The PDK used here is IHP SG13G2 with a modified .lib file: the timing, capacitance and power values were changed, while the .lef, .gds and wire RC files are unchanged. All results below are for the modified .lib, and differ from what the original PDK gives.

===== src/rtl/controle_multiciclo_pkg.sv =====
// Shared definitions for the multicycle control unit: opcodes, ALU op codes,
// FSM state encoding and instruction field positions.
package controle_multiciclo_pkg;

  localparam logic [3:0] OP_ADD  = 4'h0;
  localparam logic [3:0] OP_ADDI = 4'h1;
  localparam logic [3:0] OP_SUB  = 4'h2;
  localparam logic [3:0] OP_AND  = 4'h3;
  localparam logic [3:0] OP_ANDI = 4'h4;
  localparam logic [3:0] OP_OR   = 4'h5;
  localparam logic [3:0] OP_ORI  = 4'h6;
  localparam logic [3:0] OP_BEQ  = 4'h7;
  localparam logic [3:0] OP_JMP  = 4'h8;
  localparam logic [3:0] OP_HALT = 4'hF;

  localparam logic [1:0] ALU_ADD = 2'b00;
  localparam logic [1:0] ALU_SUB = 2'b01;
  localparam logic [1:0] ALU_AND = 2'b10;
  localparam logic [1:0] ALU_OR  = 2'b11;

  typedef logic [2:0] state_t;
  localparam state_t S_FETCH  = 3'd0;
  localparam state_t S_DECODE = 3'd1;
  localparam state_t S_EXEC   = 3'd2;
  localparam state_t S_WB     = 3'd3;
  localparam state_t S_HALT   = 3'd4;

  localparam int unsigned OPC_HI = 15;
  localparam int unsigned OPC_LO = 12;
  localparam int unsigned RD_HI  = 11;
  localparam int unsigned RD_LO  = 10;
  localparam int unsigned RS_HI  = 9;
  localparam int unsigned RS_LO  = 8;
  localparam int unsigned IMM_HI = 7;
  localparam int unsigned IMM_LO = 0;

  // R-type instructions take their second register operand from imm[1:0].
  function automatic logic is_rtype(input logic [3:0] op);
    return (op == OP_ADD) || (op == OP_SUB) || (op == OP_AND) || (op == OP_OR);
  endfunction

endpackage


===== src/rtl/controle_multiciclo_decod.sv =====
// Purely combinational opcode decoder: ALU operation, operand source and
// instruction-class flags for the control FSM.
module decodificador_instr
  import controle_multiciclo_pkg::*;
(
  input  logic [3:0] opcode,
  output logic [1:0] alu_op,
  output logic       alu_src_imm,
  output logic       writes_reg,
  output logic       is_branch,
  output logic       is_jump,
  output logic       is_halt,
  output logic       is_illegal
);

  always_comb begin
    // NOTE: every output gets a default before the case, so no path can infer a latch.
    alu_op      = ALU_ADD;
    alu_src_imm = 1'b0;
    writes_reg  = 1'b0;
    is_branch   = 1'b0;
    is_jump     = 1'b0;
    is_halt     = 1'b0;
    is_illegal  = 1'b0;
    case (opcode)
      OP_ADD:  begin alu_op = ALU_ADD; writes_reg = 1'b1; end
      OP_ADDI: begin alu_op = ALU_ADD; alu_src_imm = 1'b1; writes_reg = 1'b1; end
      OP_SUB:  begin alu_op = ALU_SUB; writes_reg = 1'b1; end
      OP_AND:  begin alu_op = ALU_AND; writes_reg = 1'b1; end
      OP_ANDI: begin alu_op = ALU_AND; alu_src_imm = 1'b1; writes_reg = 1'b1; end
      OP_OR:   begin alu_op = ALU_OR;  writes_reg = 1'b1; end
      OP_ORI:  begin alu_op = ALU_OR;  alu_src_imm = 1'b1; writes_reg = 1'b1; end
      OP_BEQ:  begin alu_op = ALU_SUB; is_branch = 1'b1; end
      OP_JMP:  is_jump = 1'b1;
      OP_HALT: is_halt = 1'b1;
      default: is_illegal = 1'b1;
    endcase
  end

endmodule


===== src/rtl/controle_multiciclo.sv =====
// Multicycle control unit: FETCH/DECODE/EXEC/WB sequencing, PC update and ALU
// control. Define ILLEGAL_TRAP_EN to trap illegal opcodes into HALT.
module controle_multiciclo
  import controle_multiciclo_pkg::*;
(
  input  logic        clk,
  input  logic        rst_n,
  output logic        instr_req,
  input  logic        instr_valid,
  input  logic [15:0] instr,
  output logic [7:0]  pc,
  output logic [1:0]  alu_op,
  output logic        alu_src_imm,
  input  logic        zero,
  output logic [1:0]  rs_sel,
  output logic [1:0]  rt_sel,
  output logic [1:0]  rd_sel,
  output logic [7:0]  imm,
  output logic        reg_write,
  output logic        halted,
  output logic        illegal
);

  state_t      state;
  logic [15:0] ir;
  logic [3:0]  opcode;
  logic [7:0]  ir_imm;
  logic [1:0]  dec_alu_op;
  logic        dec_src_imm, dec_writes_reg, dec_branch, dec_jump, dec_halt, dec_illegal;

  assign opcode = ir[OPC_HI:OPC_LO];
  assign ir_imm = ir[IMM_HI:IMM_LO];

  decodificador_instr u_decod (
    .opcode      (opcode),
    .alu_op      (dec_alu_op),
    .alu_src_imm (dec_src_imm),
    .writes_reg  (dec_writes_reg),
    .is_branch   (dec_branch),
    .is_jump     (dec_jump),
    .is_halt     (dec_halt),
    .is_illegal  (dec_illegal)
  );

  // NOTE: IR is a plain data register; every output that reads it is masked in
  // FETCH/HALT, so it carries no reset.
  always_ff @(posedge clk) begin
    if (state == S_FETCH && instr_valid) ir <= instr;
  end

  always_ff @(posedge clk) begin
    // NOTE: sequential state uses non-blocking assignments so all flops see pre-edge values.
    if (!rst_n) begin
      state <= S_FETCH;
      pc    <= '0;
    end else begin
      case (state)
        S_FETCH: if (instr_valid) state <= S_DECODE;
        S_DECODE: begin
          if (dec_jump) begin
            pc    <= ir_imm;
            state <= S_FETCH;
          end else if (dec_halt) begin
            state <= S_HALT;
          end else if (dec_illegal) begin
`ifdef ILLEGAL_TRAP_EN
            state <= S_HALT;
`else
            pc    <= pc + 8'd1;
            state <= S_FETCH;
`endif
          end else begin
            state <= S_EXEC;
          end
        end
        S_EXEC: begin
          if (dec_branch) begin
            // Branch offset is relative to the following instruction.
            pc    <= zero ? (pc + 8'd1 + ir_imm) : (pc + 8'd1);
            state <= S_FETCH;
          end else begin
            state <= S_WB;
          end
        end
        S_WB: begin
          pc    <= pc + 8'd1;
          state <= S_FETCH;
        end
        S_HALT:  state <= S_HALT;
        default: state <= S_FETCH;
      endcase
    end
  end

`ifdef ILLEGAL_TRAP_EN
  logic illegal_q;
  always_ff @(posedge clk) begin
    if (!rst_n)                                  illegal_q <= 1'b0;
    else if (state == S_DECODE && dec_illegal)   illegal_q <= 1'b1;
  end
  assign illegal = illegal_q;
`else
  assign illegal = 1'b0;
`endif

  always_comb begin
    instr_req   = (state == S_FETCH);
    halted      = (state == S_HALT);
    alu_op      = ALU_ADD;
    alu_src_imm = 1'b0;
    rs_sel      = '0;
    rt_sel      = '0;
    rd_sel      = '0;
    imm         = '0;
    if (state == S_DECODE || state == S_EXEC || state == S_WB) begin
      rs_sel = ir[RS_HI:RS_LO];
      rd_sel = ir[RD_HI:RD_LO];
      imm    = ir_imm;
      if (is_rtype(opcode))  rt_sel = ir_imm[1:0];
      else if (dec_branch)   rt_sel = ir[RD_HI:RD_LO];
    end
    // ALU controls stay stable from EXEC through WB while the result is written.
    if (state == S_EXEC || state == S_WB) begin
      alu_op      = dec_alu_op;
      alu_src_imm = dec_src_imm;
    end
    reg_write = (state == S_WB) && dec_writes_reg;
  end

endmodule


===== config.mk =====
export PLATFORM = ihp-sg13g2
export DESIGN_NAME = controle_multiciclo
export DESIGN_NICKNAME = d
export VERILOG_FILES = /design/src/rtl/controle_multiciclo_pkg.sv /design/src/rtl/controle_multiciclo_decod.sv /design/src/rtl/controle_multiciclo.sv
export SDC_FILE = /design/constraint.sdc
export NUM_CORES = 1
export LEC_CHECK = 0
export BUFFER_PORTS_ARGS = -buffer_cell sg13g2_buf_2
export CORE_MARGIN = 20
export CORE_UTILIZATION = 42
export CTS_BUF_LIST = sg13g2_buf_8
export DETAILED_ROUTE_END_ITERATION = 10
export GPL_ROUTABILITY_DRIVEN = 0
export LIB_FILES = /design/modified/sg13g2_stdcell_typ_1p20V_25C.lib
export PLACE_DENSITY = 0.7
export SLEW_MARGIN = 20
export SYNTH_ARGS = -nofsm -noshare
export SYNTH_HDL_FRONTEND = slang
export SYNTH_SLANG_ARGS = --single-unit

===== constraint.sdc =====
create_clock -name clk -period 4.1 [get_ports clk]
set_clock_uncertainty 0.2 [all_clocks]
set_input_delay 0.205 -clock clk [delete_from_list [all_inputs] [get_ports clk]]
set_output_delay 0.205 -clock clk [all_outputs]
set_load 0.05 [all_outputs]

===== ihp-sg13g2_excerpts/config.mk =====
# From ihp-sg13g2/config.mk (excerpt)
# A value set with ?= is a default, which the design's own settings replace.
export DONT_USE_CELLS += \
sg13g2_lgcp_1 \
sg13g2_sighold \
sg13g2_slgcp_1 \
sg13g2_dfrbp_2
export MIN_ROUTING_LAYER    ?= Metal2
export MAX_ROUTING_LAYER    ?= Metal5

===== ihp-sg13g2_excerpts/tech.lef =====
# From ihp-sg13g2/lef/sg13g2_tech.lef (excerpt)
LAYER Metal1
  TYPE ROUTING ;
  DIRECTION HORIZONTAL ;
  PITCH 0.42 ;
  WIDTH 0.16 ;
END Metal1
LAYER Metal2
  TYPE ROUTING ;
  DIRECTION VERTICAL ;
  PITCH 0.48 ;
  WIDTH 0.20 ;
END Metal2
LAYER Metal3
  TYPE ROUTING ;
  DIRECTION HORIZONTAL ;
  PITCH 0.42 ;
  WIDTH 0.20 ;
END Metal3
LAYER Metal4
  TYPE ROUTING ;
  DIRECTION VERTICAL ;
  PITCH 0.48 ;
  WIDTH 0.20 ;
END Metal4
LAYER Metal5
  TYPE ROUTING ;
  DIRECTION HORIZONTAL ;
  PITCH 0.42 ;
  WIDTH 0.20 ;
END Metal5
# From ihp-sg13g2/lef/sg13g2_stdcell.lef (excerpt)
SITE CoreSite
  CLASS CORE ;
  SIZE 0.48 BY 3.78 ;
END CoreSite

===== ihp-sg13g2_excerpts/setRC.tcl =====
# From ihp-sg13g2/setRC.tcl (excerpt)
# kohm/um and pF/um, for estimates until the routed wires are extracted.
set_layer_rc -layer Metal2 -resistance 2.53519E-03 -capacitance 1.69121E-04
set_layer_rc -layer Metal3 -resistance 1.54329E-03 -capacitance 1.82832E-04
set_layer_rc -layer Metal4 -resistance 6.31424E-04 -capacitance 1.66454E-04
set_layer_rc -layer Metal5 -resistance 6.84051E-04 -capacitance 8.57431E-05
set_wire_rc -signal -resistance 2.07259E-03 -capacitance 1.73072E-04
set_wire_rc -clock -resistance 2.48603E-03 -capacitance 1.44812E-04

===== ihp-sg13g2_excerpts/modified/cells.lib =====
/* modified .lib: these are not the original PDK's values */
/* Excerpt of the modified library that the flow read. Cells: for some kinds of gate, the type with
   the most instances after synthesis of run 1. It also covers part of the worst setup path after
   layout of run 1. Delay tables are given for some arcs of that path, cut to the rows and columns
   near its slews and loads. Of an arc's conditions, only those that set its delay on the path are
   kept. The other tables are samples, cut to their first index points. Everything else is left out.
   */
/* /design/modified/sg13g2_stdcell_typ_1p20V_25C.lib (modified) */
library (sg13g2_stdcell_typ_1p20V_25C) {
  delay_model : table_lookup;
  capacitive_load_unit (1,pf);
  leakage_power_unit : "1pW";
  time_unit : "1ns";
  voltage_unit : "1V";
  nom_voltage : 1.2;
  power_lut_template (POWER_7x7ds1) {
    variable_1 : input_transition_time;
    variable_2 : total_output_net_capacitance;
  }
  lu_table_template (TIMING_DELAY_7x7ds1) {
    variable_1 : input_net_transition;
    variable_2 : total_output_net_capacitance;
  }
  power_lut_template (passive_POWER_7x1ds1) {
    variable_1 : input_transition_time;
  }
  cell (sg13g2_a21oi_1) {
    area : 9.072;
    cell_leakage_power : 222.085;
    pin (Y) {
      direction : "output";
      function : "!((A1*A2)+B1)";
    }
    pin (A1) {
      direction : "input";
      capacitance : 0.00346601;
      rise_capacitance : 0.00343381;
      fall_capacitance : 0.00349821;
    }
    pin (A2) {
      direction : "input";
      capacitance : 0.00350691;
      rise_capacitance : 0.00356019;
      fall_capacitance : 0.00345363;
    }
    pin (B1) {
      direction : "input";
      capacitance : 0.00331003;
      rise_capacitance : 0.00339112;
      fall_capacitance : 0.00322896;
    }
  }
  cell (sg13g2_a221oi_1) {
    area : 14.5152;
    pin (Y) {
      direction : "output";
      function : "!((A1*A2)+(B1*B2)+C1)";
      timing () {
        related_pin : "A1";
        timing_sense : negative_unate;
        timing_type : combinational;
        when : "(A2 * B1 * !B2 * !C1)";
        cell_rise (TIMING_DELAY_7x7ds1) {
          index_1 ("0.174, 0.3294");
          index_2 ("0.0234, 0.039, 0.0648");
          values ( \
            "0.422081, 0.583782, 0.850204", \
            "0.470284, 0.634124, 0.901342" \
          );
        }
      }
    }
    pin (A1) {
      direction : "input";
      capacitance : 0.00341153;
      rise_capacitance : 0.00338244;
      fall_capacitance : 0.00344063;
    }
    pin (A2) {
      direction : "input";
      capacitance : 0.00345284;
      rise_capacitance : 0.00350837;
      fall_capacitance : 0.00339732;
    }
    pin (B1) {
      direction : "input";
      capacitance : 0.00336321;
      rise_capacitance : 0.00335364;
      fall_capacitance : 0.00337278;
    }
    pin (B2) {
      direction : "input";
      capacitance : 0.00347368;
      rise_capacitance : 0.00354804;
      fall_capacitance : 0.00339933;
    }
    pin (C1) {
      direction : "input";
      capacitance : 0.00328429;
      rise_capacitance : 0.00337338;
      fall_capacitance : 0.00319519;
    }
  }
  cell (sg13g2_and2_1) {
    area : 9.072;
    cell_leakage_power : 295.862;
    pin (X) {
      direction : "output";
      function : "(A*B)";
    }
    pin (A) {
      direction : "input";
      capacitance : 0.00236458;
      rise_capacitance : 0.00236626;
      fall_capacitance : 0.00236289;
    }
    pin (B) {
      direction : "input";
      capacitance : 0.00235859;
      rise_capacitance : 0.00240823;
      fall_capacitance : 0.00230895;
    }
  }
  cell (sg13g2_and3_1) {
    area : 12.7008;
    pin (X) {
      direction : "output";
      function : "(A*B*C)";
      timing () {
        related_pin : "C";
        timing_sense : positive_unate;
        timing_type : combinational;
        cell_fall (TIMING_DELAY_7x7ds1) {
          index_1 ("0.0966, 0.174");
          index_2 ("0.0234, 0.039, 0.0648");
          values ( \
            "0.23046, 0.279444, 0.359287", \
            "0.268338, 0.317436, 0.397374" \
          );
        }
      }
    }
    pin (A) {
      direction : "input";
      capacitance : 0.00235822;
      rise_capacitance : 0.0023516;
      fall_capacitance : 0.00236483;
    }
    pin (B) {
      direction : "input";
      capacitance : 0.0023384;
      rise_capacitance : 0.00237757;
      fall_capacitance : 0.00229923;
    }
    pin (C) {
      direction : "input";
      capacitance : 0.00234591;
      rise_capacitance : 0.00239625;
      fall_capacitance : 0.00229557;
    }
  }
  cell (sg13g2_buf_8) {
    area : 23.5872;
    cell_leakage_power : 962.839;
    pin (X) {
      direction : "output";
      function : "A";
      timing () {
        related_pin : "A";
        timing_sense : positive_unate;
        timing_type : combinational;
        cell_rise (TIMING_DELAY_7x7ds1) {
          index_1 ("0.0186, 0.0966, 0.174");
          index_2 ("0.001, 0.1872");
          values ( \
            "0.0815708, 0.187918", \
            "0.136771, 0.244835", \
            "0.172683, 0.283614" \
          );
        }
      }
    }
    pin (A) {
      direction : "input";
      capacitance : 0.00788052;
      rise_capacitance : 0.00801214;
      fall_capacitance : 0.0077489;
    }
  }
  cell (sg13g2_dfrbpq_1) {
    area : 48.9888;
    cell_leakage_power : 995.506;
    pin (Q) {
      direction : "output";
      function : "IQ";
      timing () {
        related_pin : "CLK";
        timing_sense : non_unate;
        timing_type : rising_edge;
        cell_fall (TIMING_DELAY_7x7ds1) {
          index_1 ("0.0186, 0.0966");
          index_2 ("0.039, 0.0648, 0.108");
          values ( \
            "0.294915, 0.364039, 0.479708", \
            "0.34074, 0.409828, 0.525314" \
          );
        }
      }
    }
    pin (CLK) {
      direction : "input";
      capacitance : 0.00360058;
      rise_capacitance : 0.00386016;
      fall_capacitance : 0.00329775;
      internal_power () {
        rise_power (passive_POWER_7x1ds1) {
          index_1 ("0.0186, 0.0966");
          values ( \
            "0.0128143, 0.0123662" \
          );
        }
      }
    }
    pin (D) {
      direction : "input";
      capacitance : 0.00184551;
      rise_capacitance : 0.00183239;
      fall_capacitance : 0.00185864;
    }
    pin (RESET_B) {
      direction : "input";
      capacitance : 0.00661266;
      rise_capacitance : 0.00662557;
      fall_capacitance : 0.00660189;
    }
    ff (IQ,IQN) {
      clear : "RESET_B'";
      clocked_on : "CLK";
      next_state : "D";
    }
  }
  cell (sg13g2_inv_1) {
    area : 5.4432;
    cell_leakage_power : 149.318;
    pin (Y) {
      direction : "output";
      function : "!(A)";
      timing () {
        related_pin : "A";
        timing_sense : negative_unate;
        timing_type : combinational;
        cell_rise (TIMING_DELAY_7x7ds1) {
          index_1 ("0.0186, 0.0966");
          index_2 ("0.001, 0.0234, 0.039");
          values ( \
            "0.0386616, 0.159606, 0.240898", \
            "0.0748868, 0.239473, 0.324003" \
          );
        }
      }
    }
    pin (A) {
      direction : "input";
      capacitance : 0.00332624;
      rise_capacitance : 0.00338627;
      fall_capacitance : 0.00326622;
    }
  }
  cell (sg13g2_mux2_1) {
    area : 18.144;
    cell_leakage_power : 546.873;
    pin (X) {
      direction : "output";
      function : "(!S*A0)+(S*A1)";
      internal_power () {
        related_pin : "S";
        rise_power (POWER_7x7ds1) {
          index_1 ("0.0186, 0.0966, 0.174");
          index_2 ("0.001, 0.0234, 0.039");
          values ( \
            "0.0131613, 0.0137132, 0.0137531", \
            "0.0130289, 0.0135528, 0.0136374", \
            "0.0129836, 0.0134049, 0.0134942" \
          );
        }
      }
    }
    pin (A0) {
      direction : "input";
      capacitance : 0.0035313;
      rise_capacitance : 0.00358522;
      fall_capacitance : 0.00347736;
    }
    pin (A1) {
      direction : "input";
      capacitance : 0.00366345;
      rise_capacitance : 0.00371716;
      fall_capacitance : 0.00360975;
    }
    pin (S) {
      direction : "input";
      capacitance : 0.00641389;
      rise_capacitance : 0.00647267;
      fall_capacitance : 0.00635512;
    }
  }
  cell (sg13g2_mux2_2) {
    area : 19.9584;
    pin (X) {
      direction : "output";
      function : "(!S*A0)+(S*A1)";
      timing () {
        related_pin : "S";
        timing_sense : negative_unate;
        timing_type : combinational;
        when : "(A0 * !A1)";
        cell_fall (TIMING_DELAY_7x7ds1) {
          index_1 ("0.174, 0.3294, 0.6408, 1.263");
          index_2 ("0.001, 0.0468, 0.078");
          values ( \
            "0.392762, 0.536695, 0.606248", \
            "0.448837, 0.592689, 0.661893", \
            "0.530682, 0.674264, 0.744252", \
            "0.645119, 0.789843, 0.85904" \
          );
        }
      }
    }
    pin (A0) {
      direction : "input";
      capacitance : 0.00352054;
      rise_capacitance : 0.00357067;
      fall_capacitance : 0.0034704;
    }
    pin (A1) {
      direction : "input";
      capacitance : 0.00365159;
      rise_capacitance : 0.0037019;
      fall_capacitance : 0.00360129;
    }
    pin (S) {
      direction : "input";
      capacitance : 0.00640357;
      rise_capacitance : 0.00646252;
      fall_capacitance : 0.0063446;
    }
  }
  cell (sg13g2_nand2_1) {
    area : 7.2576;
    cell_leakage_power : 103.994;
    pin (Y) {
      direction : "output";
      function : "!(A*B)";
    }
    pin (A) {
      direction : "input";
      capacitance : 0.00268391;
      rise_capacitance : 0.00272271;
      fall_capacitance : 0.00264512;
    }
    pin (B) {
      direction : "input";
      capacitance : 0.00276965;
      rise_capacitance : 0.00287931;
      fall_capacitance : 0.00265999;
    }
  }
  cell (sg13g2_nand3b_1) {
    area : 12.7008;
    pin (Y) {
      direction : "output";
      function : "!(!A_N*B*C)";
      timing () {
        related_pin : "A_N";
        timing_sense : positive_unate;
        timing_type : combinational;
        cell_rise (TIMING_DELAY_7x7ds1) {
          index_1 ("0.174, 0.3294");
          index_2 ("0.001, 0.0234");
          values ( \
            "0.215879, 0.345242", \
            "0.275418, 0.407875" \
          );
        }
      }
    }
    pin (A_N) {
      direction : "input";
      capacitance : 0.00206698;
      rise_capacitance : 0.00209484;
      fall_capacitance : 0.00203911;
    }
    pin (B) {
      direction : "input";
      capacitance : 0.00276497;
      rise_capacitance : 0.00286327;
      fall_capacitance : 0.00266666;
    }
    pin (C) {
      direction : "input";
      capacitance : 0.00278055;
      rise_capacitance : 0.00289337;
      fall_capacitance : 0.00266773;
    }
  }
  cell (sg13g2_nor2_1) {
    area : 7.2576;
    cell_leakage_power : 198.187;
    pin (Y) {
      direction : "output";
      function : "!(A+B)";
    }
    pin (A) {
      direction : "input";
      capacitance : 0.00322312;
      rise_capacitance : 0.00319291;
      fall_capacitance : 0.00325333;
    }
    pin (B) {
      direction : "input";
      capacitance : 0.0030942;
      rise_capacitance : 0.00317234;
      fall_capacitance : 0.00301606;
    }
  }
  cell (sg13g2_nor3_1) {
    area : 9.072;
    pin (Y) {
      direction : "output";
      function : "!(A+B+C)";
      timing () {
        related_pin : "B";
        timing_sense : negative_unate;
        timing_type : combinational;
        cell_rise (TIMING_DELAY_7x7ds1) {
          index_1 ("0.0186, 0.0966");
          index_2 ("0.001, 0.0234");
          values ( \
            "0.142658, 0.54033", \
            "0.192966, 0.597788" \
          );
        }
      }
    }
    pin (A) {
      direction : "input";
      capacitance : 0.00319164;
      rise_capacitance : 0.00314834;
      fall_capacitance : 0.00323493;
    }
    pin (B) {
      direction : "input";
      capacitance : 0.0032036;
      rise_capacitance : 0.00319341;
      fall_capacitance : 0.00321379;
    }
    pin (C) {
      direction : "input";
      capacitance : 0.00307269;
      rise_capacitance : 0.00315475;
      fall_capacitance : 0.00299062;
    }
  }
  cell (sg13g2_o21ai_1) {
    area : 9.072;
    cell_leakage_power : 340.662;
    pin (Y) {
      direction : "output";
      function : "!((A1+A2)*B1)";
      timing () {
        related_pin : "A1";
        timing_sense : negative_unate;
        timing_type : combinational;
        cell_rise (TIMING_DELAY_7x7ds1) {
          index_1 ("0.0186, 0.0966, 0.174");
          index_2 ("0.001, 0.0234, 0.039");
          values ( \
            "0.0929097, 0.310842, 0.460068", \
            "0.132534, 0.355884, 0.505504", \
            "0.158299, 0.394433, 0.544601" \
          );
        }
      }
      internal_power () {
        related_pin : "B1";
        rise_power (POWER_7x7ds1) {
          index_1 ("0.0186, 0.0966, 0.174");
          index_2 ("0.001, 0.0234");
          values ( \
            "0.00172614, 0.00224959", \
            "0.00156982, 0.00200902", \
            "0.00172095, 0.00186158" \
          );
        }
      }
    }
    pin (A1) {
      direction : "input";
      capacitance : 0.00306811;
      rise_capacitance : 0.0031524;
      fall_capacitance : 0.00298382;
    }
    pin (A2) {
      direction : "input";
      capacitance : 0.00303995;
      rise_capacitance : 0.00321006;
      fall_capacitance : 0.00286983;
    }
    pin (B1) {
      direction : "input";
      capacitance : 0.00292076;
      rise_capacitance : 0.00300265;
      fall_capacitance : 0.00283887;
    }
  }
  cell (sg13g2_or2_2) {
    area : 10.8864;
    cell_leakage_power : 337.919;
    pin (X) {
      direction : "output";
      function : "(A+B)";
      timing () {
        related_pin : "A";
        timing_sense : positive_unate;
        timing_type : combinational;
        cell_rise (TIMING_DELAY_7x7ds1) {
          index_1 ("0.0186, 0.0966");
          index_2 ("0.001, 0.0468");
          values ( \
            "0.082556, 0.171352", \
            "0.134071, 0.22382" \
          );
        }
      }
    }
    pin (A) {
      direction : "input";
      capacitance : 0.00221048;
      rise_capacitance : 0.00219993;
      fall_capacitance : 0.00222104;
    }
    pin (B) {
      direction : "input";
      capacitance : 0.00205527;
      rise_capacitance : 0.00210243;
      fall_capacitance : 0.0020081;
    }
  }
  cell (sg13g2_tiehi) {
    area : 7.2576;
    cell_leakage_power : 74.9053;
    pin (L_HI) {
      direction : "output";
      function : "1";
    }
  }
  cell (sg13g2_xnor2_1) {
    area : 14.5152;
    cell_leakage_power : 414.854;
    pin (Y) {
      direction : "output";
      function : "!(A^B)";
      timing () {
        related_pin : "A";
        timing_sense : non_unate;
        timing_type : combinational;
        cell_rise (TIMING_DELAY_7x7ds1) {
          index_1 ("0.0186, 0.0966");
          index_2 ("0.001, 0.0234");
          values ( \
            "0.0919294, 0.315041", \
            "0.138475, 0.369405" \
          );
        }
      }
    }
    pin (A) {
      direction : "input";
      capacitance : 0.00640884;
      rise_capacitance : 0.00644668;
      fall_capacitance : 0.006371;
    }
    pin (B) {
      direction : "input";
      capacitance : 0.00580067;
      rise_capacitance : 0.00582496;
      fall_capacitance : 0.00577639;
    }
  }
}

# results with the modified .lib
# ---- Yosys cells after proc, flatten, opt, wreduce, memory -nomap -nowiden
# Index checks and enable logic that the tools add are counted.
dict set report classes {
  addsub 2
  multipliers 0
  n_div 0
  magnitude_cmp 0
  n_eq_ne 17
  shifts 0
  mux 26
  bitwise 0
  n_reduce_logical 18
}
# operator count
set ops {}
lappend ops {{$mux 8} 6}
lappend ops {{$pmux 8 s3} 1}
lappend ops {{$eq 4x3->1 const B} 4}
lappend ops {{$mux 2} 8}
lappend ops {{$pmux 3 s4} 1}
lappend ops {{$reduce_or 10->1} 1}
lappend ops {{$mux 3} 3}
lappend ops {{$add 8x1->8 const B} 1}
lappend ops {{$add 8x8->8} 1}
lappend ops {{$eq 4x2->1 const B} 2}
lappend ops {{$eq 4x4->1 const B} 2}
lappend ops {{$reduce_or 7->1} 1}
lappend ops {{$eq 3x2->1 const B} 2}
lappend ops {{$logic_or 1x1->1} 6}
lappend ops {{$mux 1} 6}
lappend ops {{$ne 3x3->1 const B} 2}
lappend ops {{$pmux 2 s3} 1}
lappend ops {{$reduce_or 2->1} 3}
lappend ops {{$eq 4x1->1 const B} 1}
lappend ops {{$logic_not 4->1} 1}
lappend ops {{$reduce_and 4->1} 1}
lappend ops {{$eq 3x1->1 const B} 1}
lappend ops {{$eq 3x3->1 const B} 1}
lappend ops {{$logic_not 3->1} 1}
lappend ops {{other kinds (5)} 6}
dict set report word_totals {
  ff_bits 27
  latch_bits 0
  ram_bits 0
  mem_bits_ro 0
  input_bits 20
  out_inout_bits 29
  word_cells 66
  mem_count 0
}

# ---- Longest topological paths before layout
# Gate-level depths: netlist of run 1.
dict set report logic_depth {
  word_depth 6
  ltp_mapped 11
}

# ---- Cells and area by module
# From an unflattened synthesis of run 1, not the netlist that was laid out.
dict set report unflattened {
  hier_cells 297
  hier_area_um2 4098.6
}
# module instances cells_per_inst area_per_inst_um2 seq_area_each_um2
set modules_own_cells {}
lappend modules_own_cells {controle_multiciclo 1 279 3940.7 1322.7}
lappend modules_own_cells {decodificador_instr 1 18 157.9 0.0}

# ---- Least setup slack after synthesis of run 1
# OpenSTA, ideal clock, no wires.
dict set report synth_path {
  path_kind {reg2reg}
  startpoint {register state[0]}
  endpoint {register ir[4]}
  t_arrival_ns 3.024
  required_time_ns 3.742
  setup_slack_ns 0.719
  path_stages_with_launch 7
  n_path_buf 3
  synth_period_minus_slack_ns 3.381
  cell_sequence {dfrbpq_1 -> buf_1 -> nor3_1 -> nand2_1 -> buf_1 -> buf_1 -> mux2_1}
}
dict set report synth_between {
  elab_chain_len 2
}
# item line_no
set synth_lines {}
lappend synth_lines {{from (decl)} controle_multiciclo.sv:24} ;# state_t state;
lappend synth_lines {{from (signal assigned)} controle_multiciclo.sv:54} ;# state <= S_FETCH;
lappend synth_lines {{from (signal assigned)} controle_multiciclo.sv:58} ;# S_FETCH: if (instr_valid) state <= S_DECODE;
lappend synth_lines {{from (signal assigned)} controle_multiciclo.sv:62} ;# state <= S_FETCH;
lappend synth_lines {{$logic_not 3->1} -}
lappend synth_lines {{net instr_req} controle_multiciclo.sv:8} ;# output logic instr_req,
lappend synth_lines {{$logic_and 1x1->1} controle_multiciclo.sv:48} ;# if (state == S_FETCH && instr_valid) ir <= instr;
lappend synth_lines {{to (signal assigned)} controle_multiciclo.sv:48}
lappend synth_lines {{to (decl)} controle_multiciclo.sv:25} ;# logic [15:0] ir;
# The timed path passes the listed nets, and every way through them passes these cells.
# A chain may end at the register's enable or synchronous reset.

# ---- Worst setup path in the final report of run 1
dict set report layout_path {
  startpoint {register pc[2]}
  endpoint {register pc[6]}
}
dict set report layout_between {
  elab_chain_len 5
  elab_cells_between_ends 8
}
# item line_no
set layout_lines {}
lappend layout_lines {{from (decl)} controle_multiciclo.sv:11} ;# output logic [7:0] pc,
lappend layout_lines {{from (signal assigned)} controle_multiciclo.sv:61} ;# pc <= ir_imm;
lappend layout_lines {{from (signal assigned)} controle_multiciclo.sv:69} ;# pc <= pc + 8'd1;
lappend layout_lines {{from (signal assigned)} controle_multiciclo.sv:79} ;# pc <= zero ? (pc + 8'd1 + ir_imm) : (pc + 8'd1);
lappend layout_lines {{$add 8x1->8 (*)} {controle_multiciclo.sv:69, controle_multiciclo.sv:79, controle_multiciclo.sv:86}}
lappend layout_lines {{$add 8x8->8 or $mux 8 (tied branches)} {controle_multiciclo.sv:79, controle_multiciclo.sv:65}}
lappend layout_lines {{$mux 8, on equally long branches} {controle_multiciclo.sv:79, controle_multiciclo.sv:63}}
lappend layout_lines {{$mux 8, on equally long branches} {controle_multiciclo.sv:77, controle_multiciclo.sv:60}}
lappend layout_lines {{$pmux 8 s3 (*)} controle_multiciclo.sv:57} ;# case (state)
# Every way passes the cells marked *; elsewhere a longest branch is shown, timed or not. The select of a mux whose other input is x is not followed.

# ---- Cells and area after synthesis of run 1, for the excerpt's cell types
# lib_cell count total_area_um2
set synth_cell_usage {}
lappend synth_cell_usage {o21ai_1 28 254.0}
lappend synth_cell_usage {dfrbpq_1 27 1322.7}
lappend synth_cell_usage {nor2_1 26 188.7}
lappend synth_cell_usage {nand2_1 20 145.2}
lappend synth_cell_usage {mux2_1 19 344.7}
lappend synth_cell_usage {a21oi_1 19 172.4}
lappend synth_cell_usage {nor3_1 16 145.2}
lappend synth_cell_usage {and2_1 14 127.0}
lappend synth_cell_usage {inv_1 14 76.2}
lappend synth_cell_usage {a221oi_1 10 145.2}
lappend synth_cell_usage {buf_8 9 212.3}
lappend synth_cell_usage {xnor2_1 8 116.1}
lappend synth_cell_usage {and3_1 3 38.1}
lappend synth_cell_usage {or2_2 3 32.7}
lappend synth_cell_usage {nand3b_1 2 25.4}
lappend synth_cell_usage {mux2_2 1 20.0}
lappend synth_cell_usage {tiehi 1 7.3}
lappend synth_cell_usage {{types not in the excerpt (20)} 65 705.7}
lappend synth_cell_usage {{all cells} 285 4078.6}

# ---- Worst setup path after layout of run 1, arc by arc
# With extracted wires. A load is pins plus wire; the timer also models wire resistance, so a delay can differ from the table's value at that load.
dict set report layout_path_start {
  path_kind {reg2reg}
  launch_clock_arrival_ns 0.2274
}
# lib_cell arc edges wire_delay_in_ns input_transition_ns load_pF arc_delay_ns t_out_ns
set layout_arcs {}
lappend layout_arcs {dfrbpq_1 {CLK to Q} {rise to fall} 0.0000 0.0505 0.0392 0.3136 0.5410}
lappend layout_arcs {and3_1 {C to X} {fall to fall} 0.0009 0.1514 0.0381 0.3032 0.8450}
lappend layout_arcs {nor4_2 {A to Y} {fall to rise} 0.0005 0.1728 0.0248 0.5957 1.4412}
lappend layout_arcs {nand2_2 {B to Y} {rise to fall} 0.0005 0.5295 0.0188 0.3555 1.7972}
lappend layout_arcs {a221oi_1 {A1 to Y} {fall to rise} 0.0002 0.2488 0.0397 0.6153 2.4127}
lappend layout_arcs {mux2_2 {S to X} {rise to fall} 0.0007 0.6352 0.0071 0.5483 2.9616}
lappend layout_arcs {nor3_1 {B to Y} {fall to rise} 0.0000 0.0932 0.0036 0.2370 3.1988}
lappend layout_arcs {nand3b_1 {A_N to Y} {rise to rise} 0.0000 0.1846 0.0041 0.2381 3.4369}
lappend layout_arcs {a21oi_1 {A2 to Y} {rise to fall} 0.0000 0.1634 0.0028 0.1145 3.5514}
dict set report layout_path_end {
  t_arrival_ns 3.5514
  required_time_ns 3.9753
  setup_slack_ns 0.4239
}

# results with the modified .lib
==> summary.md, run 1 <==
| Metric | Value |
|---|---|
| Global-route wire length before repair | about 13000 um |
| Bufs on Longest Clock Path | 2 |
| Number of global-route vias before repair | around 2100 |
| Yosys reg bits | 27 |
| Top post-synthesis cells by count | 28 x o21ai_1, 27 x dfrbpq_1, 26 x nor2_1 |
| GR Overflow Total | 0 |
| Post-route ant nets | 0 |
| Starting Density | 0.4408 |
| Largest net degree at the start of global routing | 9 |
| Cells after Synth | 285 |
| CP arrival | approximately 3.6 ns |
| Die width | 138.5 um |
| Initial antenna violation count | 0 |
| Outcome | completed |
| Post-Synthesis Cell Area | around 4100 um2 |
| Post-synth top area cell | dfrbpq_1 |
| Critical path startpoint category | flop |
| CTS tree | done |
| Lkg Pwr | 431.3 nW |
| Largest delay contributor family on the critical path | simple AND/OR/NAND/NOR gates |
| Num ports | 49 |
| Unique masters post-synth | 37 |
| Sequential area share after synthesis | 0.3243 |
| Reg2Reg Depth | 8 |
| R2R Setup Slk | 0.42 ns |
| Worst Setup End Kind | flop |
| Setup TNS | 0 ns |
| WHS Path Cells | 2 |
| Uppermost routed layer | Metal4 |
| Max FO, Critical Path | 8 |
| Inserted Clock Buffers | 5 |
| Mean Syn Cell Area | approximately 14 um2 |
| Iter 0 DRT Violations | roughly 110 |
| Routed wire per std cell | approximately 23 um |
| Crit Path Category | flop to flop |
| Max Cap Viol | 0 |
| Worst skew pair latency | 0.23 ns |
| Metal4 routed WL | between 200 and 300 um |
| Top FF cell, synth | dfrbpq_1 |
| Slew HR | 0.7193 |
| Hold Crit Class | input pin to flop |
| Most numerous cell in the Yosys netlist | o21ai_1 |
| R2R Path Start | pc[2]$_SDFFE_PN0P_ |
| Tapcell Cnt | 0 |
| WHS Endpoint | ir[3]$_DFFE_PP_ |
| Worst EP required | a little under 4 ns |
| Worst Tran Pin Value | about 0.70 ns |
| Top cells by area, synth | dfrbpq_1 32%, mux2_1 8.5%, o21ai_1 6.2% |
| Max stage delay on crit path | 0.62 ns |
| Clk slew on worst S/H paths | ~0.050 ns |
| Tmin final | about 3.7 ns |
| Max-fanout violation count | 0 |
| WL final | between 8000 and 9000 um |
| Fin crit share | 0.8966 |
| DRC | 0 |
| Clk sinks | 27 |
| Slowest-stage cell, CP | a221oi_1 |
| Utilization after layout | 0.4969 |
| Via count | 2105 |
| Yosys top cell area share | 0.3243 |
| Worst R2R End | pc[6]$_SDFFE_PN0P_ |
| VDD IR max | 1549 uV |
| Unrepaired setup endpoints after global routing | no |
| Final count of negative-setup-slack endpoints | 0 |
| Gr usage total | 0.05932 |
| Post-cts repair resize count | 0 |
| Dpl hpwl | 6649 um |
| Routed wl Metal3 | between 3000 and 4000 um |
| Number of diodes | 0 |
| DRT Pass-1 Iters | 5 |
| Final nets | 380 |
| Rows | 25 |
| Power per standard cell area | approximately 210 nW/um2 |
| CTS root buf | buf_8 |
| Vias/cell | between 5 and 6 |
| Ratio of cells with drive above 1 in the final layout | 0.1699 |
| Fmax | 272.0 MHz |
| P&R area growth vs syn | 12.72% |
| Length of routed wiring on Metal2 | 4207 um |
| H-tree levels | 2 |
| Crit path buf inv count | 0 |
| Crit path cell chain | and3_1, nor4_2, nand2_2, a221oi_1, mux2_2, nor3_1, nand3b_1, a21oi_1 |
| # port buffers | 47 |
| Final Hold Fails | 0 |
| CORE AREA | 9253 um2 |
| Yosys Warn Count | 1 |
| Die Footprint | approximately 19000 um2 |
| Worst Hold Launch | instr[3] |
| Postcts setup bufs | 0 |
| Final Max Tran Viols | 0 |
| Hold Buf Count CTS | 0 |
| Die height | roughly 140 um |
==> placed cells by master, fill, tap and decap left out <==
master and count:
nor2b_1 3, nand2_1 20, nor3_1 16, o21ai_1 28, xor2_1 3, a22oi_1 4, nor4_2 1, buf_8 6
and2_1 14, a221oi_1 10, or4_1 1, nand2b_1 8, and4_1 2, nand3_1 11, nor4_1 3, nor2_1 26
or3_1 1, nand2_2 2, tielo 1, and3_1 3, xnor2_1 8, inv_1 15, buf_2 47, dfrbpq_1 27
a21oi_1 19, or2_2 3, or2_1 3, mux2_2 1, nand4_1 3, buf_1 17, tiehi 27, a21o_1 4
nand3b_1 2, nand2b_2 1, mux2_1 19
==> power by group <==
group          switching, mW  internal (mW)
clock network         0.0734         0.0811
registers             0.0333          0.473
logic                  0.174          0.132
==> per-layer routing <==
metal | GRT usage | vias up
Metal1 | - | 1135
Metal2 | 0.1495 | 923
Metal3 | 0.09446 | 47
Metal4 | 0 | 0
Metal5 | 0 | -
==> per-stage QoR <==
step / hold WS, ns / setup WS, ns / instances / instance area, um2 / power, mW
final: 0.08894 / 0.4239 / 359 / 4598 / 0.9670
after floorplan: 0.1225 / 0.7185 / 311 / 4267 / 0.7728
after detailed placement: 0.2631 / 0.4554 / 353 / 4474 / 0.8190
after global placement: 0.2574 / 0.6563 / 353 / 4474 / 0.8149
after CTS: 0.07997 / 0.4382 / 359 / 4598 / 0.9733
after global routing: 0.07432 / 0.2289 / 359 / 4598 / 1.014
==> worst register-to-register path, delay by kind of cell (launching register included) <==
family	cells	stage delay, ns
simple gates	5	1.74
flops	1	0.31
mux	1	0.55
compound gates	2	0.73
==> final cells by class <==
class / instances / area [um2]
Fill cell: 580 / 4656
Multi-Input combinational cell: 219 / 2299
Sequential cell: 27 / 1323
Timing Repair Buffer: 65 / 573.4
Tie cell: 28 / 203.2
Clock buffer: 5 / 117.9
Inverter: 14 / 76.20
Clock inverter: 1 / 5.443
==> flip-flops by register name, summed over array words and instances, names as in the netlist <==
signal,flops
pc,8
ir,16
state,3
==> cell families (layout without fill, tap and decap cells) <==
group | after synthesis | in the layout | share of synthesized area
other | 2 | 28 | 0.003559
DFF | 27 | 27 | 0.3243
muxes | 20 | 20 | 0.08942
buffers and inverters | 37 | 85 | 0.1085
AOI/OAI and AO/OA | 65 | 65 | 0.1632
xor gates and xnor gates | 11 | 11 | 0.03915
and+or+nand+nor | 123 | 123 | 0.2718
==> worst max-delay path by stage <==
stage | startpoint | endpoint | slack (ns) | cells after the start
6_report | pc[2]$_SDFFE_PN0P_ | pc[6]$_SDFFE_PN0P_ | 0.42 | 8
5_1_grt | pc[2]$_SDFFE_PN0P_ | pc[6]$_SDFFE_PN0P_ | 0.23 | 8
4_1_cts | pc[2]$_SDFFE_PN0P_ | pc[6]$_SDFFE_PN0P_ | 0.44 | 8
3_5_place_dp | pc[2]$_SDFFE_PN0P_ | pc[6]$_SDFFE_PN0P_ | 0.46 | 8
3_3_place_gp | pc[2]$_SDFFE_PN0P_ | pc[6]$_SDFFE_PN0P_ | 0.66 | 8
2_1_floorplan | state[0]$_SDFFE_PN0P_ | ir[4]$_DFFE_PP_ | 0.72 | 6
Note: power is estimated with default switching activity, not from simulation.
==> inputs of run 2 (changes only) <==
SYNTH_HIERARCHICAL = 1   (was not set)
# results with the modified .lib
==> summary.md, run 2 <==
| Metric | Value |
|---|---|
| Die height | 138.8 um (was 138.5 um) |
| Final nets | 396 (was 380) |
| Die width | 138.8 um (was 138.5 um) |
| WHS Endpoint | ir[14]$_DFFE_PP_ (was ir[3]$_DFFE_PP_) |
| CP arrival | 3.47 ns (was 3.55 ns) |
| Fmax | 276.0 MHz (was 272.0 MHz) |
| Die Footprint | 19260 um2 (was 19190 um2) |
| Top cells by area, synth | dfrbpq_1 32%, mux2_1 9.7%, o21ai_1 6.0% (was dfrbpq_1 32%, mux2_1 8.5%, o21ai_1 6.2%) |
| Commonest non-fill, non-tap cell in the layout | buf_2 (unchanged) |
| Routed wire per std cell | 22.57 um (was 22.82 um) |
| CORE AREA | 9299 um2 (was 9253 um2) |
| Hold Crit Class | input pin to flop (unchanged) |
| Flop pwr share | 0.479 (was 0.523) |
| Worst Setup End Kind | flop (unchanged) |
| Unrepaired setup endpoints after global routing | no (unchanged) |
| Worst R2R End | pc[7]$_SDFFE_PN0P_ (was pc[6]$_SDFFE_PN0P_) |
| Sw frac | 0.3201 (was 0.2907) |
| Ratio of cells with drive above 1 in the final layout | 0.1520 (was 0.1699) |
| Slew HR | 0.7337 (was 0.7193) |
| Post-route ant nets | 0 (unchanged) |
| WHS Path Cells | 2 (unchanged) |
| H-tree levels | 2 (unchanged) |
| DRT Pass-1 Iters | 4 (was 5) |
| Internal Pwr Total | 0.7635 mW (was 0.6855 mW) |
| Yosys reg bits | 27 (unchanged) |
| Max FO, Critical Path | 7 (was 8) |
| Bufs on Longest Clock Path | 2 (unchanged) |
| Clk slew on worst S/H paths | 0.05 ns (about the same) |
| Clk sinks | 27 (unchanged) |
| Post-synth top area cell | dfrbpq_1 (unchanged) |
| Lkg Pwr | 430.5 nW (was 431.3 nW) |
| DRC | 0 (unchanged) |
| R2R Path Start | pc[2]$_SDFFE_PN0P_ (unchanged) |
| Largest Register | ir (unchanged) |
| Max reg flops | 16 (unchanged) |
| Post-cts repair resize count | 0 (unchanged) |
| Via count | 2201 (was 2105) |
| Outcome | completed (unchanged) |
| Yosys Warn Count | 4 (was 1) |
| Crit path cell chain | buf_1, nor4_1, nor4_2, nand3_1, a221oi_1, o21ai_1, o21ai_1, nand4_1, nand3_1 (was and3_1, nor4_2, nand2_2, a221oi_1, mux2_2, nor3_1, nand3b_1, a21oi_1) |
| Starting Density | 0.4408 (about the same) |
| Crit Path Category | flop to flop (unchanged) |
| Power per standard cell area | 238.0 nW/um2 (was 210.3 nW/um2) |
| Post-Synthesis Cell Area | 4099 um2 (was 4079 um2) |
| GR Overflow Total | 0 (unchanged) |
| Largest net degree at the start of global routing | 9 (unchanged) |
| Top post-synthesis cells by count | 27 x dfrbpq_1, 27 x o21ai_1, 25 x a21oi_1 (was 28 x o21ai_1, 27 x dfrbpq_1, 26 x nor2_1) |
| Gr usage total | 0.05931 (was 0.05932) |
| Inserted Clock Buffers | 5 (unchanged) |
| WL final | 8462 um (was 8193 um) |
| R2R Setup Slk | 0.48 ns (was 0.42 ns) |
| Number of diodes | 0 (unchanged) |
| PnR Total Power | 1.124 mW (was 0.9670 mW) |
| Tapcell Cnt | 0 (unchanged) |
| Clock power frac | 0.136 (was 0.160) |
| VDD IR max | 2446 uV (was 1549 uV) |
| Global-route wire length before repair | 13140 um (was 13110 um) |
| CTS tree | done (unchanged) |
| Slowest-stage cell, CP | a221oi_1 (unchanged) |
| Max stage delay on crit path | 0.62 ns (about the same) |
| Rows | 25 (unchanged) |
| Vias/cell | 5.869 (was 5.864) |
| CTS root buf | buf_8 (unchanged) |
| Unique masters post-synth | 34 (was 37) |
| Setup TNS | 0 ns (unchanged) |
| Reg2Reg Depth | 9 (was 8) |
| Postcts setup bufs | 0 (unchanged) |
| Worst Hold Launch | instr[14] (was instr[3]) |
| Final Hold Fails | 0 (unchanged) |
| # port buffers | 47 (unchanged) |
| Num ports | 49 (unchanged) |
| Cells after Synth | 297 (was 285) |
| Max-fanout violation count | 0 (unchanged) |
| NetSw | 0.3597 mW (was 0.2811 mW) |
| Most frequent cells in the layout | 47 x buf_2, 27 x o21ai_1, 27 x dfrbpq_1, 27 x tiehi, 25 x a21oi_1 (was 47 x buf_2, 28 x o21ai_1, 27 x dfrbpq_1, 27 x tiehi, 26 x nor2_1) |
| Worst EP required | 3.95 ns (was 3.98 ns) |
| Critical path startpoint category | flop (unchanged) |
| Tmin final | 3.623 ns (was 3.676 ns) |
| Worst Tran Pin Value | 0.6678 ns (was 0.7039 ns) |
| Fin crit share | 0.8836 (was 0.8966) |
| Mean Syn Cell Area | 13.80 um2 (was 14.31 um2) |
| P&R area growth vs syn | 15.18% (was 12.72%) |
| Dpl hpwl | 6875 um (was 6649 um) |
| Combinational Power Share | 0.385 (was 0.317) |
| Max Cap Viol | 0 (unchanged) |
| Final Max Tran Viols | 0 (unchanged) |
| Number of global-route vias before repair | 2130 (was 2072) |
| Hold Buf Count CTS | 0 (unchanged) |
| Sequential area share after synthesis | 0.3227 (was 0.3243) |
| Crit path buf inv count | 1 (was 0) |
| Top flop regs | ir x16, pc x8, state x3 (unchanged) |
| Worst skew pair latency | 0.22 ns (was 0.23 ns) |
| Yosys top cell area share | 0.3227 (was 0.3243) |
| Initial antenna violation count | 0 (unchanged) |
| Final count of negative-setup-slack endpoints | 0 (unchanged) |
| Largest delay contributor family on the critical path | simple AND/OR/NAND/NOR gates (unchanged) |
| Top FF cell, synth | dfrbpq_1 (unchanged) |
| Iter 0 DRT Violations | 156 (was 106) |
==> run 2: cell count changes in the layout (fill, tap and decap cells not counted), moves of 3 or more <==
cell and delta:
mux2_1 +3, nand2_1 +3, nand2b_1 +6, inv_1 -4, a221oi_1 -3, and2_1 +7, a21oi_1 +6, buf_1 +6
nor2b_1 +4
==> run 2: power by group through the flow <==
stage          clock network, mW  logic, mW  registers, mW
2_1_floorplan                  0      0.358          0.542
5_1_grt                    0.166      0.467          0.545
3_3_place_gp                   0      0.424          0.543
6_report                   0.153      0.433          0.538
4_1_cts                    0.158      0.433          0.539
3_5_place_dp                   0      0.431          0.545
==> run 2: per-layer routing <==
metal   GRT usage  wire, um
Metal4          0       178
Metal5          0         0
Metal3    0.09815      3909
Metal2     0.1447      4374
==> run 2: how the worst max path moves through the flow <==
| stage | start | to | slack (ns) | cells after the start |
|---|---|---|---|---|
| final | pc[2]$_SDFFE_PN0P_ | pc[7]$_SDFFE_PN0P_ | 0.48 | 9 |
| after global routing | pc[2]$_SDFFE_PN0P_ | pc[7]$_SDFFE_PN0P_ | 0.23 | 9 |
| after CTS | pc[2]$_SDFFE_PN0P_ | pc[5]$_SDFFE_PN0P_ | 0.55 | 9 |
| after detailed placement | pc[2]$_SDFFE_PN0P_ | pc[5]$_SDFFE_PN0P_ | 0.59 | 9 |
| after global placement | pc[2]$_SDFFE_PN0P_ | pc[5]$_SDFFE_PN0P_ | 0.68 | 9 |
| after floorplan | pc[2]$_SDFFE_PN0P_ | pc[5]$_SDFFE_PN0P_ | 1.01 | 10 |
==> run 2: through the flow <==
step	instances	util	setup slack [ns]	hold slack, ns	area, um2
floorplan	323	-	1.011	0.2182	4287
global placement	369	0.4944	0.6806	0.2615	4598
detailed placement	369	0.4944	0.5861	0.2622	4598
CTS	375	0.5077	0.5510	0.08353	4721
global route	375	0.5077	0.2345	0.08423	4721
finish	375	0.5077	0.4773	0.09528	4721
==> run 2: cell families (layout without fill, tap and decap cells) <==
group,Yosys count,after routing,synth area share
multiplexers,22,22,0.09739
XOR/XNOR,9,9,0.03187
other,2,28,0.003542
buffers and inverters,34,86,0.08234
flip-flops,27,27,0.3227
AO/OA/AOI/OAI,69,69,0.1691
AND/OR/NAND/NOR,134,134,0.2931
==> run 2: cell type report <==
cell class	count	area [um2]
tie	28	203.2
fill	565	4578
multi-input combinational	234	2424
clock buffer	5	117.9
inverter	10	54.43
timing repair buffer	70	593.3
clock inverter	1	5.443
sequential	27	1323
==> inputs of run 3 (changes only) <==
--- a/config.mk
+++ b/config.mk
@@ -8,3 +8,2 @@
 export BUFFER_PORTS_ARGS = -buffer_cell sg13g2_buf_2
-export CORE_MARGIN = 20
 export CORE_UTILIZATION = 42
==> constraint.sdc (replaced) <==
create_clock -name clk -period 4.4 [get_ports clk]
set_clock_uncertainty 0.2 [all_clocks]
set_input_delay 0.88 -clock clk [delete_from_list [all_inputs] [get_ports clk]]
set_output_delay 0.88 -clock clk [all_outputs]
set_load 0.05 [all_outputs]
# results with the modified .lib
==> summary.md, run 3 (synthesized netlist as in run 2, its figures left out) <==
| Metric | Value |
|---|---|
| Fmax | 276.2 MHz (was 276.0 MHz) |
| Timing startpoint of the critical path | pc[2]$_SDFFE_PN0P_ (unchanged) |
| Critical path startpoint category | flop (unchanged) |
| Rows | 25 (unchanged) |
| DRT Pass-1 Iters | 4 (unchanged) |
| Most frequent cells in the layout | 47 x buf_2, 27 x o21ai_1, 27 x dfrbpq_1, 27 x tiehi, 25 x a21oi_1 (unchanged) |
| Crit path cell chain | buf_1, nor4_1, nor4_2, nand3_1, a221oi_1, mux2_1, mux2_1, a21oi_1, o21ai_1 (was buf_1, nor4_1, nor4_2, nand3_1, a221oi_1, o21ai_1, o21ai_1, nand4_1, nand3_1) |
| Ratio of cells with drive above 1 in the final layout | 0.1524 (was 0.1520) |
| WL final | 8361 um (was 8462 um) |
| Multi-input gate area | 2424 um2 (unchanged) |
| Max stage delay on crit path | 0.64 ns (was 0.62 ns) |
| Dpl hpwl | 6666 um (was 6875 um) |
| Utilization after layout | 0.5069 (was 0.5077) |
| CTS root buf | buf_8 (unchanged) |
| Top flop regs | ir x16, pc x8, state x3 (unchanged) |
| Crit path buf inv count | 1 (unchanged) |
| Final Non-Filler Cells | 374 (was 375) |
| Layout fillers | 582 (was 565) |
| Via count | 2210 (was 2201) |
| Largest net degree at the start of global routing | 9 (unchanged) |
| Hold Crit Class | flop to flop (was input pin to flop) |
| Placed Area | 4590 um2 (was 4598 um2) |
| Reg2Reg Depth | 9 (unchanged) |
| Fin crit share | 0.8228 (was 0.8836) |
| Initial antenna violation count | 0 (unchanged) |
| Tapcell Cnt | 0 (unchanged) |
| Worst R2R End | pc[5]$_SDFFE_PN0P_ (was pc[7]$_SDFFE_PN0P_) |
| Worst skew pair latency | 0.23 ns (was 0.22 ns) |
| PnR worst setup slack | 0.7797 ns (was 0.4773 ns) |
| P&R area growth vs syn | 15.01% (was 15.18%) |
| Routed wire per std cell | 22.36 um (was 22.57 um) |
| PnR Total Power | 1.050 mW (was 1.124 mW) |
| CP endpoint | pc[5]$_SDFFE_PN0P_ (was pc[7]$_SDFFE_PN0P_) |
| Hold Buf Count CTS | 0 (unchanged) |
| R2R Setup Slk | 0.78 ns (was 0.48 ns) |
| Dpl cells | 368 (was 369) |
| DRC | 0 (unchanged) |
| Clk slew on worst S/H paths | 0.05 ns (about the same) |
| Unrepaired setup endpoints after global routing | no (unchanged) |
| Inserted Clock Buffers | 5 (unchanged) |
| Clk sinks | 27 (unchanged) |
| Outcome | completed (unchanged) |
| CORE AREA | 9299 um2 (unchanged) |
| Vias/cell | 5.909 (was 5.869) |
| Worst Tran Pin Value | 0.6649 ns (was 0.6678 ns) |
| Final count of negative-setup-slack endpoints | 0 (unchanged) |
| Max-fanout violation count | 0 (unchanged) |
| Largest delay contributor family on the critical path | simple AND/OR/NAND/NOR gates (unchanged) |
| CP arrival | 3.50 ns (was 3.47 ns) |
| Max FO, Critical Path | 8 (was 7) |
| Tmin final | 3.620 ns (was 3.623 ns) |
| Number of cells on the critical path | 9 (unchanged) |
| GR Overflow Total | 0 (unchanged) |
| Postcts setup bufs | 0 (unchanged) |
| Number of diodes | 0 (unchanged) |
| Post-route ant nets | 0 (unchanged) |
| Die height | 133.8 um (was 138.8 um) |
| # port buffers | 47 (unchanged) |
| Power per standard cell area | 222.8 nW/um2 (was 238.0 nW/um2) |
| Lkg Pwr | 427.8 nW (was 430.5 nW) |
| Num ports | 49 (unchanged) |
| Setup TNS | 0 ns (unchanged) |
| Final nets | 395 (was 396) |
| H-tree levels | 2 (unchanged) |
| Max reg flops | 16 (unchanged) |
| Reg area | 1323 um2 (unchanged) |
| Place WS | 0.8350 ns (was 0.5861 ns) |
| Commonest non-fill, non-tap cell in the layout | buf_2 (unchanged) |
| Bufs on Longest Clock Path | 2 (unchanged) |
| Number of global-route vias before repair | 2225 (was 2130) |
| CTS tree | done (unchanged) |
| Gr usage total | 0.06574 (was 0.05931) |
| Final Max Tran Viols | 0 (unchanged) |
| Slowest-stage cell, CP | a221oi_1 (unchanged) |
| Worst EP required | 4.28 ns (was 3.95 ns) |
| Max Cap Viol | 0 (unchanged) |
| Worst Setup End Kind | flop (unchanged) |
| Most frequent CP cell | mux2_1 |
| Global-route wire length before repair | 13440 um (was 13140 um) |
| Starting Density | 0.4408 (unchanged) |
| Largest Register | ir (unchanged) |
| Worst hold slack | 0.2768 ns (was 0.09528 ns) |
| Crit Path Category | flop to flop (unchanged) |
| Iter 0 DRT Violations | 127 (was 156) |
| Die Footprint | 17900 um2 (was 19260 um2) |
| Final Hold Fails | 0 (unchanged) |
| Slew HR | 0.7348 (was 0.7337) |
| Finished Cell Area | 4714 um2 (was 4721 um2) |
| VDD IR max | 1745 uV (was 2446 uV) |
| Post-cts repair resize count | 0 (unchanged) |
| Die width | 133.8 um (was 138.8 um) |
| R2R Path Start | pc[2]$_SDFFE_PN0P_ (unchanged) |
run 3: power breakdown:
part           switching [mW]  internal (mW)
clock                  0.0701         0.0756
combinational           0.228          0.176
sequential             0.0404          0.459
total                   0.338          0.711
run 3: area by class of cell:
| type | count | area share |
|---|---|---|
| Sequential cell | 27 | 0.2806 |
| Timing Repair Buffer | 69 | 0.1243 |
| Clock inverter | 1 | 0.001155 |
| Clock buffer | 5 | 0.02502 |
| Multi-Input combinational cell | 234 | 0.5142 |
| Inverter | 10 | 0.01155 |
| Tie cell | 28 | 0.04311 |
run 3: worst min-delay path by stage:
| stage | slack (ns) | startpoint | to | cells after the start |
|---|---|---|---|---|
| 2_1_floorplan | 0.24 | ir[8]$_DFFE_PP_ | ir[8]$_DFFE_PP_ | 1 |
| 3_3_place_gp | 0.26 | ir[9]$_DFFE_PP_ | ir[9]$_DFFE_PP_ | 1 |
| 3_5_place_dp | 0.27 | ir[8]$_DFFE_PP_ | ir[8]$_DFFE_PP_ | 1 |
| 4_1_cts | 0.28 | ir[8]$_DFFE_PP_ | ir[8]$_DFFE_PP_ | 1 |
| 5_1_grt | 0.31 | ir[8]$_DFFE_PP_ | ir[8]$_DFFE_PP_ | 1 |
| 6_report | 0.28 | ir[8]$_DFFE_PP_ | ir[8]$_DFFE_PP_ | 1 |
run 3: layer usage:
metal | wire length (um) | vias up | global-route usage
Metal1 | - | 1180 | -
Metal2 | 4093 | 986 | 0.1558
Metal3 | 4041 | 44 | 0.1107
Metal4 | 226 | 0 | 0.001576
Metal5 | 0 | - | 0
